**src/rtl/port_pkg.sv**
```systemverilog
// Shared definitions for the CPU byte ports (oport / iport) and the opcode
// the CPU FSM decodes to strobe the input port.
package port_pkg;
   localparam int PORT_W      = 8;
   localparam int IPORT_DEPTH = 4;

   localparam logic [3:0] OP_IN = 4'hD;

   typedef enum logic [1:0] {
      OCC_EMPTY   = 2'd0,
      OCC_PARTIAL = 2'd1,
      OCC_FULL    = 2'd2
   } occ_e;

   function automatic occ_e occ_state(input int cnt, input int depth);
      if (cnt == 0)          return OCC_EMPTY;
      else if (cnt == depth) return OCC_FULL;
      else                   return OCC_PARTIAL;
   endfunction
endpackage

```
**src/rtl/port_fifo.sv**
```systemverilog
// Generic synchronous FIFO; occupancy count is the single source of truth
// for full/empty so the pointers can wrap freely.
module port_fifo
   import port_pkg::*;
#(
   parameter int DEPTH = IPORT_DEPTH,
   parameter int WIDTH = PORT_W,
   localparam int PW   = $clog2(DEPTH),
   localparam int CW   = $clog2(DEPTH) + 1
) (
   input  logic             clk,
   input  logic             reset,
   input  logic             wr_en,
   input  logic [WIDTH-1:0] wr_data,
   input  logic             rd_en,
   output logic [WIDTH-1:0] rd_data,
   output logic             full,
   output logic             empty,
   output logic [CW-1:0]    count
);
   localparam logic [CW-1:0] FULL_CNT = CW'(DEPTH);

   logic [WIDTH-1:0] mem [DEPTH];
   logic [PW-1:0]    wr_ptr, rd_ptr;
   logic             push, pop;

   assign full  = (count == FULL_CNT);
   assign empty = (count == '0);
   // full refuses a write even if a read frees a slot on the same edge
   assign push  = wr_en && !full;
   assign pop   = rd_en && !empty;
   assign rd_data = mem[rd_ptr];

   always_ff @(posedge clk) begin
      if (push) mem[wr_ptr] <= wr_data;
   end

   always_ff @(posedge clk) begin
      if (reset) begin
         wr_ptr <= '0;
         rd_ptr <= '0;
         count  <= '0;
      end else begin
         if (push) wr_ptr <= wr_ptr + 1'b1;
         if (pop)  rd_ptr <= rd_ptr + 1'b1;
         case ({push, pop})
            2'b10:   count <= count + 1'b1;
            2'b01:   count <= count - 1'b1;
            default: count <= count;
         endcase
      end
   end
endmodule

```
**src/rtl/iport_controller.sv**
```systemverilog
// CPU input port: producer valid/ready into a small FIFO, CPU reads the head
// and pops with rd_en; reading while empty latches a sticky debug flag.
module iport_controller
   import port_pkg::*;
#(
   parameter int DEPTH = IPORT_DEPTH,
   parameter int WIDTH = PORT_W,
   localparam int CW   = $clog2(DEPTH) + 1
) (
   input  logic             clk,
   input  logic             reset,
   input  logic [WIDTH-1:0] in_data,
   input  logic             in_valid,
   output logic             in_ready,
   input  logic             rd_en,
   output logic [WIDTH-1:0] iport,
   output logic             iport_valid,
   output logic [CW-1:0]    count,
   output logic             underflow,
   input  logic             clear_err
);
   logic [WIDTH-1:0] head;
   logic             full, empty;

   port_fifo #(.DEPTH(DEPTH), .WIDTH(WIDTH)) u_fifo (
      .clk     (clk),
      .reset   (reset),
      .wr_en   (in_valid),
      .wr_data (in_data),
      .rd_en   (rd_en),
      .rd_data (head),
      .full    (full),
      .empty   (empty),
      .count   (count)
   );

   assign in_ready    = !full;
   assign iport_valid = !empty;
   // storage is never cleared, so mask stale bytes while empty
   assign iport       = iport_valid ? head : '0;

   always_ff @(posedge clk) begin
      if (reset)                    underflow <= 1'b0;
      else if (rd_en && empty)      underflow <= 1'b1;
      else if (clear_err)           underflow <= 1'b0;
   end
endmodule

```
**config.mk**
```make
export PLATFORM = asap7
export DESIGN_NAME = iport_controller
export DESIGN_NICKNAME = d
export VERILOG_FILES = /design/src/rtl/port_pkg.sv /design/src/rtl/port_fifo.sv /design/src/rtl/iport_controller.sv
export SDC_FILE = /design/constraint.sdc
export NUM_CORES = 1
export LEC_CHECK = 0
export ABC_CLOCK_PERIOD_IN_PS = 210
export BUFFER_PORTS_ARGS = -buffer_cell BUFx4_ASAP7_75t_R
export CORE_ASPECT_RATIO = 0.5
export CORE_MARGIN = 1
export CORE_UTILIZATION = 44
export CORNER = TC
export CTS_CLUSTER_DIAMETER = 50
export DETAILED_ROUTE_END_ITERATION = 12
export GPL_TIMING_DRIVEN = 0
export PLACE_DENSITY = 0.67
export SYNTH_ARGS = -nofsm -noshare
export SYNTH_HDL_FRONTEND = slang
export SYNTH_HIERARCHICAL = 1
export SYNTH_MINIMUM_KEEP_SIZE = 0
export SYNTH_SLANG_ARGS = --single-unit
```
**constraint.sdc**
```tcl
# times in ps, capacitances in fF
create_clock -name clk -period 210 [get_ports clk]
set_clock_uncertainty 15 [all_clocks]
set_input_delay 31.5 -clock clk [delete_from_list [all_inputs] [get_ports clk]]
set_output_delay 31.5 -clock clk [all_outputs]
set_load 0.5 [all_outputs]
```
**After elaboration in Yosys (flattened, before gate mapping)**

Memory sizes are Yosys's and may differ from the RTL's. A register that Yosys moved wholly into a read port is not among the register bits.
Cells that the tools add are included.

- Bits in writable memories: 32
- Register bits: 8
- Memories: 1

Memories:

| memory | words | bits a word | rd ports | clocked after memory_dff | wr ports | RTL line | text |
|---|---|---|---|---|---|---|---|
| u_fifo.mem | 4 | 8 | 1 | 1 | 1 | port_fifo.sv:23 | `logic [WIDTH-1:0] mem [DEPTH];` |

- Add/sub/neg operators: 4
- Mux-type cells: 8
- Equality and inequality tests: 3
- Reduce and logical (&&, ||, !) cells: 8

Operators by type and width:

| operator | count |
|---|---|
| $mux W8 | 1 |
| $pmux W3 S2 | 1 |
| $add A2 B1 Y2 const B | 2 |
| $mux W1 | 4 |
| $mux W2 | 2 |
| $reduce_bool A2 Y1 | 2 |
| $add A3 B1 Y3 const B | 1 |
| $eq A3 B3 Y1 const B | 1 |
| $logic_and A1 B1 Y1 | 3 |
| $logic_not A3 Y1 | 1 |
| $sub A3 B1 Y3 const B | 1 |
| $eq A2 B1 Y1 const B | 1 |
| $eq A2 B2 Y1 const B | 1 |
| $logic_not A1 Y1 | 2 |

**Depth between registers and ports, before layout**

Gate-level depths: netlist (run 1).

- Depth after elaboration: 5
- Depth in mapped cells: 7
- Mapped depth without buffers: 4

**Modules after synthesis**

Netlist (run 1), hierarchy kept.

Modules (own cells, without submodules):

| module | area each (sq um) | cells each | times used |
|---|---|---|---|
| port_fifo | 29.043 | 230 | 1 |
| iport_controller | 1.473 | 15 | 1 |

**Worst setup path before layout (run 1)**

Ideal clock, no wire load.

- Path kind: flip-flop to output port
- From: reg (tool-made name)
- To: out iport[0]
- Data arrival time: 194.7 ps
- Setup slack: -31.2 ps
- Path buffers: 1
- Required time: 163.5 ps
- Stages on the path, launching flop included: 6
- Path through: DFFHQNx1 -> BUFx2 -> NAND2x1 -> OA211x2 -> AO21x1 -> AND2x2

RTL lines:

| item | RTL line | text |
|---|---|---|
| end, declared | iport_controller.sv:16 | `output logic [WIDTH-1:0] iport,` |

==> results.sh, run 1 <==
export IMPL_status="complete, but fails checks"
export IMPL_violations="setup timing"
export IMPL_hold_ws_ps=4.42
export IMPL_grt_pass1_vias=2299
export IMPL_vias_per_cell=6.11
export IMPL_arrival_ps=269
export IMPL_hold_violations=0
export IMPL_grt_max_degree=12
export IMPL_fmaxAchievable_mhz=3160
export IMPL_grt_pass1_wl_um=1070
export IMPL_firstDrtPassIters=2
export IMPL_area_growth_syn_to_layout_pct=40.3
export IMPL_power_density_nw_per_um2=18400
export IMPL_cts_tree="done"
export IMPL_p_leak_nw=48.7
export IMPL_setup_viol=55
export IMPL_core_area_um2=66.4
export IMPL_numCtsBuffers=5
export IMPL_critPathMaxFanout=6
export IMPL_rows=21
export IMPL_drc=0
export IMPL_syn_inst=245
export IMPL_pre_cts_ws_ps=-64.4
export IMPL_avgSynthCellArea_um2=0.125
export IMPL_numPortBuffers=26
export IMPL_synth_seq_area_share=0.401
export IMPL_syn_nets=258
export IMPL_worstSetupPathType="register to primary output"
export IMPL_chipHeight_um=7.89
export IMPL_startpoint_type="register"
export IMPL_cts_sinks=42
export IMPL_clk_path_buf_depth=2
export IMPL_total_power_uw=788
export IMPL_utilization=0.645
export IMPL_synthesis_area_um2=30.5
export IMPL_ys_warn_count=33
export IMPL_gr_total_overflow=0
export IMPL_clkTransAtPathRegs_ps=22
export IMPL_ys_seq_elements=42
export IMPL_critPathCaptureType="primary output"
export IMPL_cts_htree_levels=2
export IMPL_antenna_left=0
export IMPL_gp_congestion=0.509
export IMPL_die_w_um=13.8
export IMPL_cts_root_buffer="BUFx4"
export IMPL_fin_ws_ps=-106
export IMPL_first_iter_violations=40
export IMPL_pin_count=27
export IMPL_fin_crit_sh=1.50
export IMPL_wl_per_cell_um=1.78
export IMPL_fillers=349
export IMPL_routed_wl_um=652
export IMPL_peakVddDrop_uv=6130
export IMPL_dpl_hpwl_um=388
export IMPL_initial_core_util=0.459
export IMPL_clk_latency_ps=56
export IMPL_grt_usage=0.0800
export IMPL_slew_headroom=0.829
export IMPL_synth_cell_types=28
export IMPL_num_nets_final=338
export IMPL_worst_pin_slew_ps=54.8
export IMPL_n_antenna_cell=0
export IMPL_finalMaxSlewViolations=0
export IMPL_vias=2241
export IMPL_drive_above_1_share=0.508
export IMPL_final_min_clock_period_ps=316
export IMPL_die_area_um2=109
export IMPL_cp_required_ps=164
export IMPL_rsz0062_at_grt="yes"
export IMPL_hold_class="input port to register"
export IMPL_drv_cap=0
==> cells in the mapped netlist (all sizes together) <==
cell type,n,share of area
AND2,10,0.029
AND3,16,0.046
AO21,34,0.098
AO211,1,0.0076
AOI21,4,0.015
AOI211,1,0.0057
BUF,15,0.059
DFFHQN,42,0.40
INV,35,0.053
NAND2,28,0.084
NOR2,19,0.056
OA21,17,0.057
OA211,10,0.038
OAI21,4,0.015
OR2,2,0.0057
OR3,4,0.012
XNOR2,2,0.011
XOR2,1,0.0053
==> flip-flops by register name (all words and copies together) (netlist names), named ones only <==
register       count
u_fifo/mem        32
u_fifo/wr_ptr      2
u_fifo/count       3
underflow          1
u_fifo/rd_ptr      2
==> layout by cell type, fill, tap and decap left out, drive strengths merged <==
cell / count
AND2: 10
AND3: 16
AO21: 34
AO211: 1
AOI21: 4
AOI211: 1
BUF: 93
DFFHQN: 42
INV: 36
NAND2: 29
NOR2: 19
OA21: 17
OA211: 10
OAI21: 4
OR2: 2
OR3: 4
XNOR2: 2
XOR2: 1
==> routing by layer <==
| layer | vias up | track usage | routed length (µm) |
|---|---|---|---|
| M7 | - | 0 | 0 |
| M6 | 0 | 0 | 0 |
| M5 | 0 | 0.0231 | 18 |
| M4 | 22 | 0.0261 | 39 |
| M3 | 90 | 0.173 | 320 |
| M2 | 1183 | 0.165 | 274 |
| M1 | 946 | - | - |
==> area by class of cell <==
type	instances	area, µm²	share of cell area
repair inverters	1	0.102	0.00238
plain buffers	14	1.95	0.0456
repair buffers	72	8.76	0.205
flip-flops and latches	42	12.3	0.286
multi-input cells	154	16.0	0.375
well taps	42	1.22	0.0286
inverters	35	1.82	0.0426
clock buffers	7	0.656	0.0153
==> path summary, 6_finish.rpt <==
kind | startpoint | endpoint | slack [ps] | cells past startpoint
worst min register to register | u_fifo/rd_ptr[1] | register | 48 | 2
worst max register to register | u_fifo/count[2] | u_fifo/mem[2][4] | -62 | 10
worst min-delay path | reset | underflow | 4 | 4
worst max-delay path | register | iport[4] | -106 | 6
==> report_power, final <==
part	internal [mW]	leakage [nW]	switching, mW
Combinational	0.166	38.4	0.0962
Clock	0.0527	0.733	0.0730
Sequential	0.345	9.58	0.0556
Total	0.564	48.7	0.225
==> critical path, cell delays in order, from the launching register on <==
cell      delay [ps]
DFFHQNx2          79
BUFx6f            29
NAND2x1            9
OA211x2           37
AO21x1            22
AND2x2            20
BUFx6f            16
==> through the flow <==
| stage | cells | area, µm² | TNS, ps |
|---|---|---|---|
| floorplan | 245 | 30.8 | -289 |
| global placement | 313 | 34.7 | -1062 |
| detailed placement | 313 | 34.7 | -1134 |
| CTS | 359 | 41.4 | -2762 |
| global route | 367 | 42.8 | -3569 |
| finish | 367 | 42.8 | -3212 |
==> logic make-up after synthesis <==
kind of cell,count (synthesis),share of synthesized area
buf+inv,50,0.112
simple gates,79,0.233
compound gates,71,0.237
xor+xnor,3,0.0162
flops,42,0.401
==> timing repair <==
action | 4_1_cts | 5_1_grt
setup buffers | 21 | 14
resized for setup | 78 | 31
pin swaps | 17 | 13
gates cloned | 6 | 0
endpoints found under the hold margin | 25 | 0
setup endpoints to repair | 48 | 55
hold buffers | 12 | 0
Note: power is estimated with default switching activity, not from simulation.
==> run 2, diff against run 1 <==
Settings changed: SETUP_SLACK_MARGIN set to 10.0.
==> run 2 against run 1 <==
The flow still finishes with violations (setup timing); wire length shrank 4.3%; critical endpoint is now iport[1]; non-clock buffer count shrank 4; sequential power grew 2%; final cell count shrank 0.82%; critical path depth is the same; sequential share of layout area is the same; highest routed layer unchanged; global-route usage shrank 0.59 points; critical path type unchanged; via count grew 0.89%; first-iteration DRC count shrank 53%; combinational power is essentially flat.
==> results.sh, run 2 (synthesized netlist as in run 1, its figures left out) <==
export IMPL_dpl_cell_count=313
export IMPL_slew_headroom=0.824
export IMPL_final_min_clock_period_ps=316
export IMPL_m4RoutedLength_um=55
export IMPL_clkTransAtPathRegs_ps=25
export IMPL_slowest_delay_ps=76
export IMPL_arrival_ps=270
export IMPL_core_area_um2=66.4
export IMPL_p_leak_nw=47.7
export IMPL_path_buf_inv=2
export IMPL_holdPathEnd="underflow"
export IMPL_cts_htree_levels=2
export IMPL_vias_per_cell=6.21
export IMPL_rr_startpoint="u_fifo/count[0]"
export IMPL_fmaxAchievable_mhz=3160
export IMPL_routed_wl_um=624
export IMPL_fillers=337
export IMPL_clk_latency_ps=57
export IMPL_hold_depth=4
export IMPL_reg_largest_list="u_fifo/mem: 32 flops, u_fifo/count: 3 flops"
export IMPL_initial_core_util=0.459
export IMPL_critPathCaptureType="primary output"
export IMPL_grt_pass1_wl_um=1010
export IMPL_status="complete, but fails checks"
export IMPL_largest_register_ffs=32
export IMPL_cp_cell_sequence="BUFx6f > NAND2x1 > OA211x2 > AO21x1 > AND2x2 > BUFx6f"
export IMPL_chipHeight_um=7.89
export IMPL_peakVddDrop_uv=6400
export IMPL_cts_sinks=42
export IMPL_fin_crit_sh=1.51
export IMPL_rows=21
export IMPL_reg2reg_depth=9
export IMPL_wl_m2_um=250
export IMPL_vias=2261
export IMPL_critPathTopFamily="flip-flops"
export IMPL_pin_count=27
export IMPL_worst_pin_slew_ps=56.2
export IMPL_drv_cap=0
export IMPL_total_power_uw=807
export IMPL_m3_length_um=304
export IMPL_final_common_cell="DFFHQNx1"
export IMPL_finalMaxSlewViolations=0
export IMPL_gr_total_overflow=0
export IMPL_antenna_left=0
export IMPL_dpl_hpwl_um=380
export IMPL_first_iter_violations=19
export IMPL_startpoint_type="register"
export IMPL_hold_violations=0
export IMPL_drc=0
export IMPL_clk_path_buf_depth=2
export IMPL_num_nets_final=334
export IMPL_setup_viol=54
export IMPL_cts_tree="done"
export IMPL_die_w_um=13.8
export IMPL_cp_common_cell="BUFx6f"
export IMPL_drive_above_1_share=0.531
export IMPL_cp_required_ps=164
export IMPL_n_antenna_cell=0
export IMPL_area_growth_syn_to_layout_pct=40.3
export IMPL_hold_class="input port to register"
export IMPL_grt_pass1_vias=2265
export IMPL_crit_slowest_cell="DFFHQNx2"
export IMPL_worstSetupPathType="register to primary output"
export IMPL_hold_path_startpoint="reset"
export IMPL_violations="setup timing"
export IMPL_r2r_end="u_fifo/mem[2][3]"
export IMPL_numCtsBuffers=5
export IMPL_critPathMaxFanout=5
export IMPL_layout_common_cells="41 x DFFHQNx1, 37 x BUFx6f, 32 x AO21x1"
export IMPL_instances_no_fill=364
export IMPL_wl_per_cell_um=1.71
export IMPL_cts_root_buffer="BUFx4"
export IMPL_grt_usage=0.0740
export IMPL_gp_congestion=0.517
export IMPL_top_register="u_fifo/mem"
export IMPL_fin_ws_ps=-106
export IMPL_die_area_um2=109
export IMPL_grt_max_degree=15
export IMPL_hold_ws_ps=2.48
export IMPL_rsz0062_at_grt="yes"
export IMPL_power_density_nw_per_um2=18800
export IMPL_r2r_setup_slack_ps=-62
export IMPL_numPortBuffers=26
export IMPL_firstDrtPassIters=3
## run 2: cell types whose count changed in the layout (fill, tap and decap cells not counted)
cell     change
INVx2        +1
NAND2x1      -4
BUFx4        +3
BUFx2        -2
NOR2x2       +5
BUFx3        -2
NOR2x1       -5
NAND2x2      +4
INVx3        +1
INVx4        +1
BUFx6f       -5
## run 2: timing repair
action	CTS	global route
cloned	4	2
setup endpoints to repair	51	55
hold buffers	12	0
pin swaps	8	22
endpoints found under the hold margin	29	0
setup buffers	22	7
gates resized for setup	48	59
## run 2: where the power goes
group | total (mW) | switching [mW] | internal [mW] | leakage [nW]
logic | 0.265 | 0.0950 | 0.170 | 37.2
registers | 0.408 | 0.0630 | 0.345 | 9.58
clock network | 0.133 | 0.0830 | 0.0503 | 0.878
total | 0.807 | 0.241 | 0.566 | 47.7
## run 2: area by class of cell
type / instances / area, µm² / share of cell area
multi-input cells: 154 / 16.6 / 0.387
flip-flops and latches: 42 / 12.3 / 0.286
repair buffers: 67 / 8.02 / 0.187
plain buffers: 15 / 2.10 / 0.0490
inverters: 35 / 1.79 / 0.0419
well taps: 42 / 1.22 / 0.0286
clock buffers: 5 / 0.510 / 0.0119
clock inverters: 3 / 0.248 / 0.00579
repair inverters: 1 / 0.102 / 0.00238
## run 2: worst min-delay path: stages
cell	delay, ps
BUFx2	13
BUFx4	22
BUFx2	17
AOI21x1	7
## run 2: routing by layer
layer / up-vias / global-route usage / share of wire
M7: - / 0 / 0
M6: 0 / 0 / 0
M5: 0 / 0.0165 / 0.021
M4: 18 / 0.0279 / 0.088
M3: 117 / 0.153 / 0.49
M2: 1187 / 0.162 / 0.40
M1: 939 / - / -
## run 2: worst max path at each step
stage               cells past startpoint        to  startpoint  slack [ps]
floorplan                               5  iport[0]    register         -17
global route                            6  iport[0]    register        -113
finish                                  6  iport[1]    register        -106
CTS                                     6  iport[2]    register        -108
global placement                        6  iport[1]    register         -64
detailed placement                      6  iport[1]    register         -65
## run 2: per-stage QoR
step | worst slack [ps] | area, µm² | TNS [ps] | util
after floorplan | -16.5 | 30.8 | -285 | -
after global placement | -63.5 | 34.7 | -1080 | 0.522
after detailed placement | -64.8 | 34.7 | -1139 | 0.522
after CTS | -108 | 40.4 | -2573 | 0.608
after global routing | -113 | 42.8 | -3485 | 0.645
final | -106 | 42.8 | -3167 | 0.645
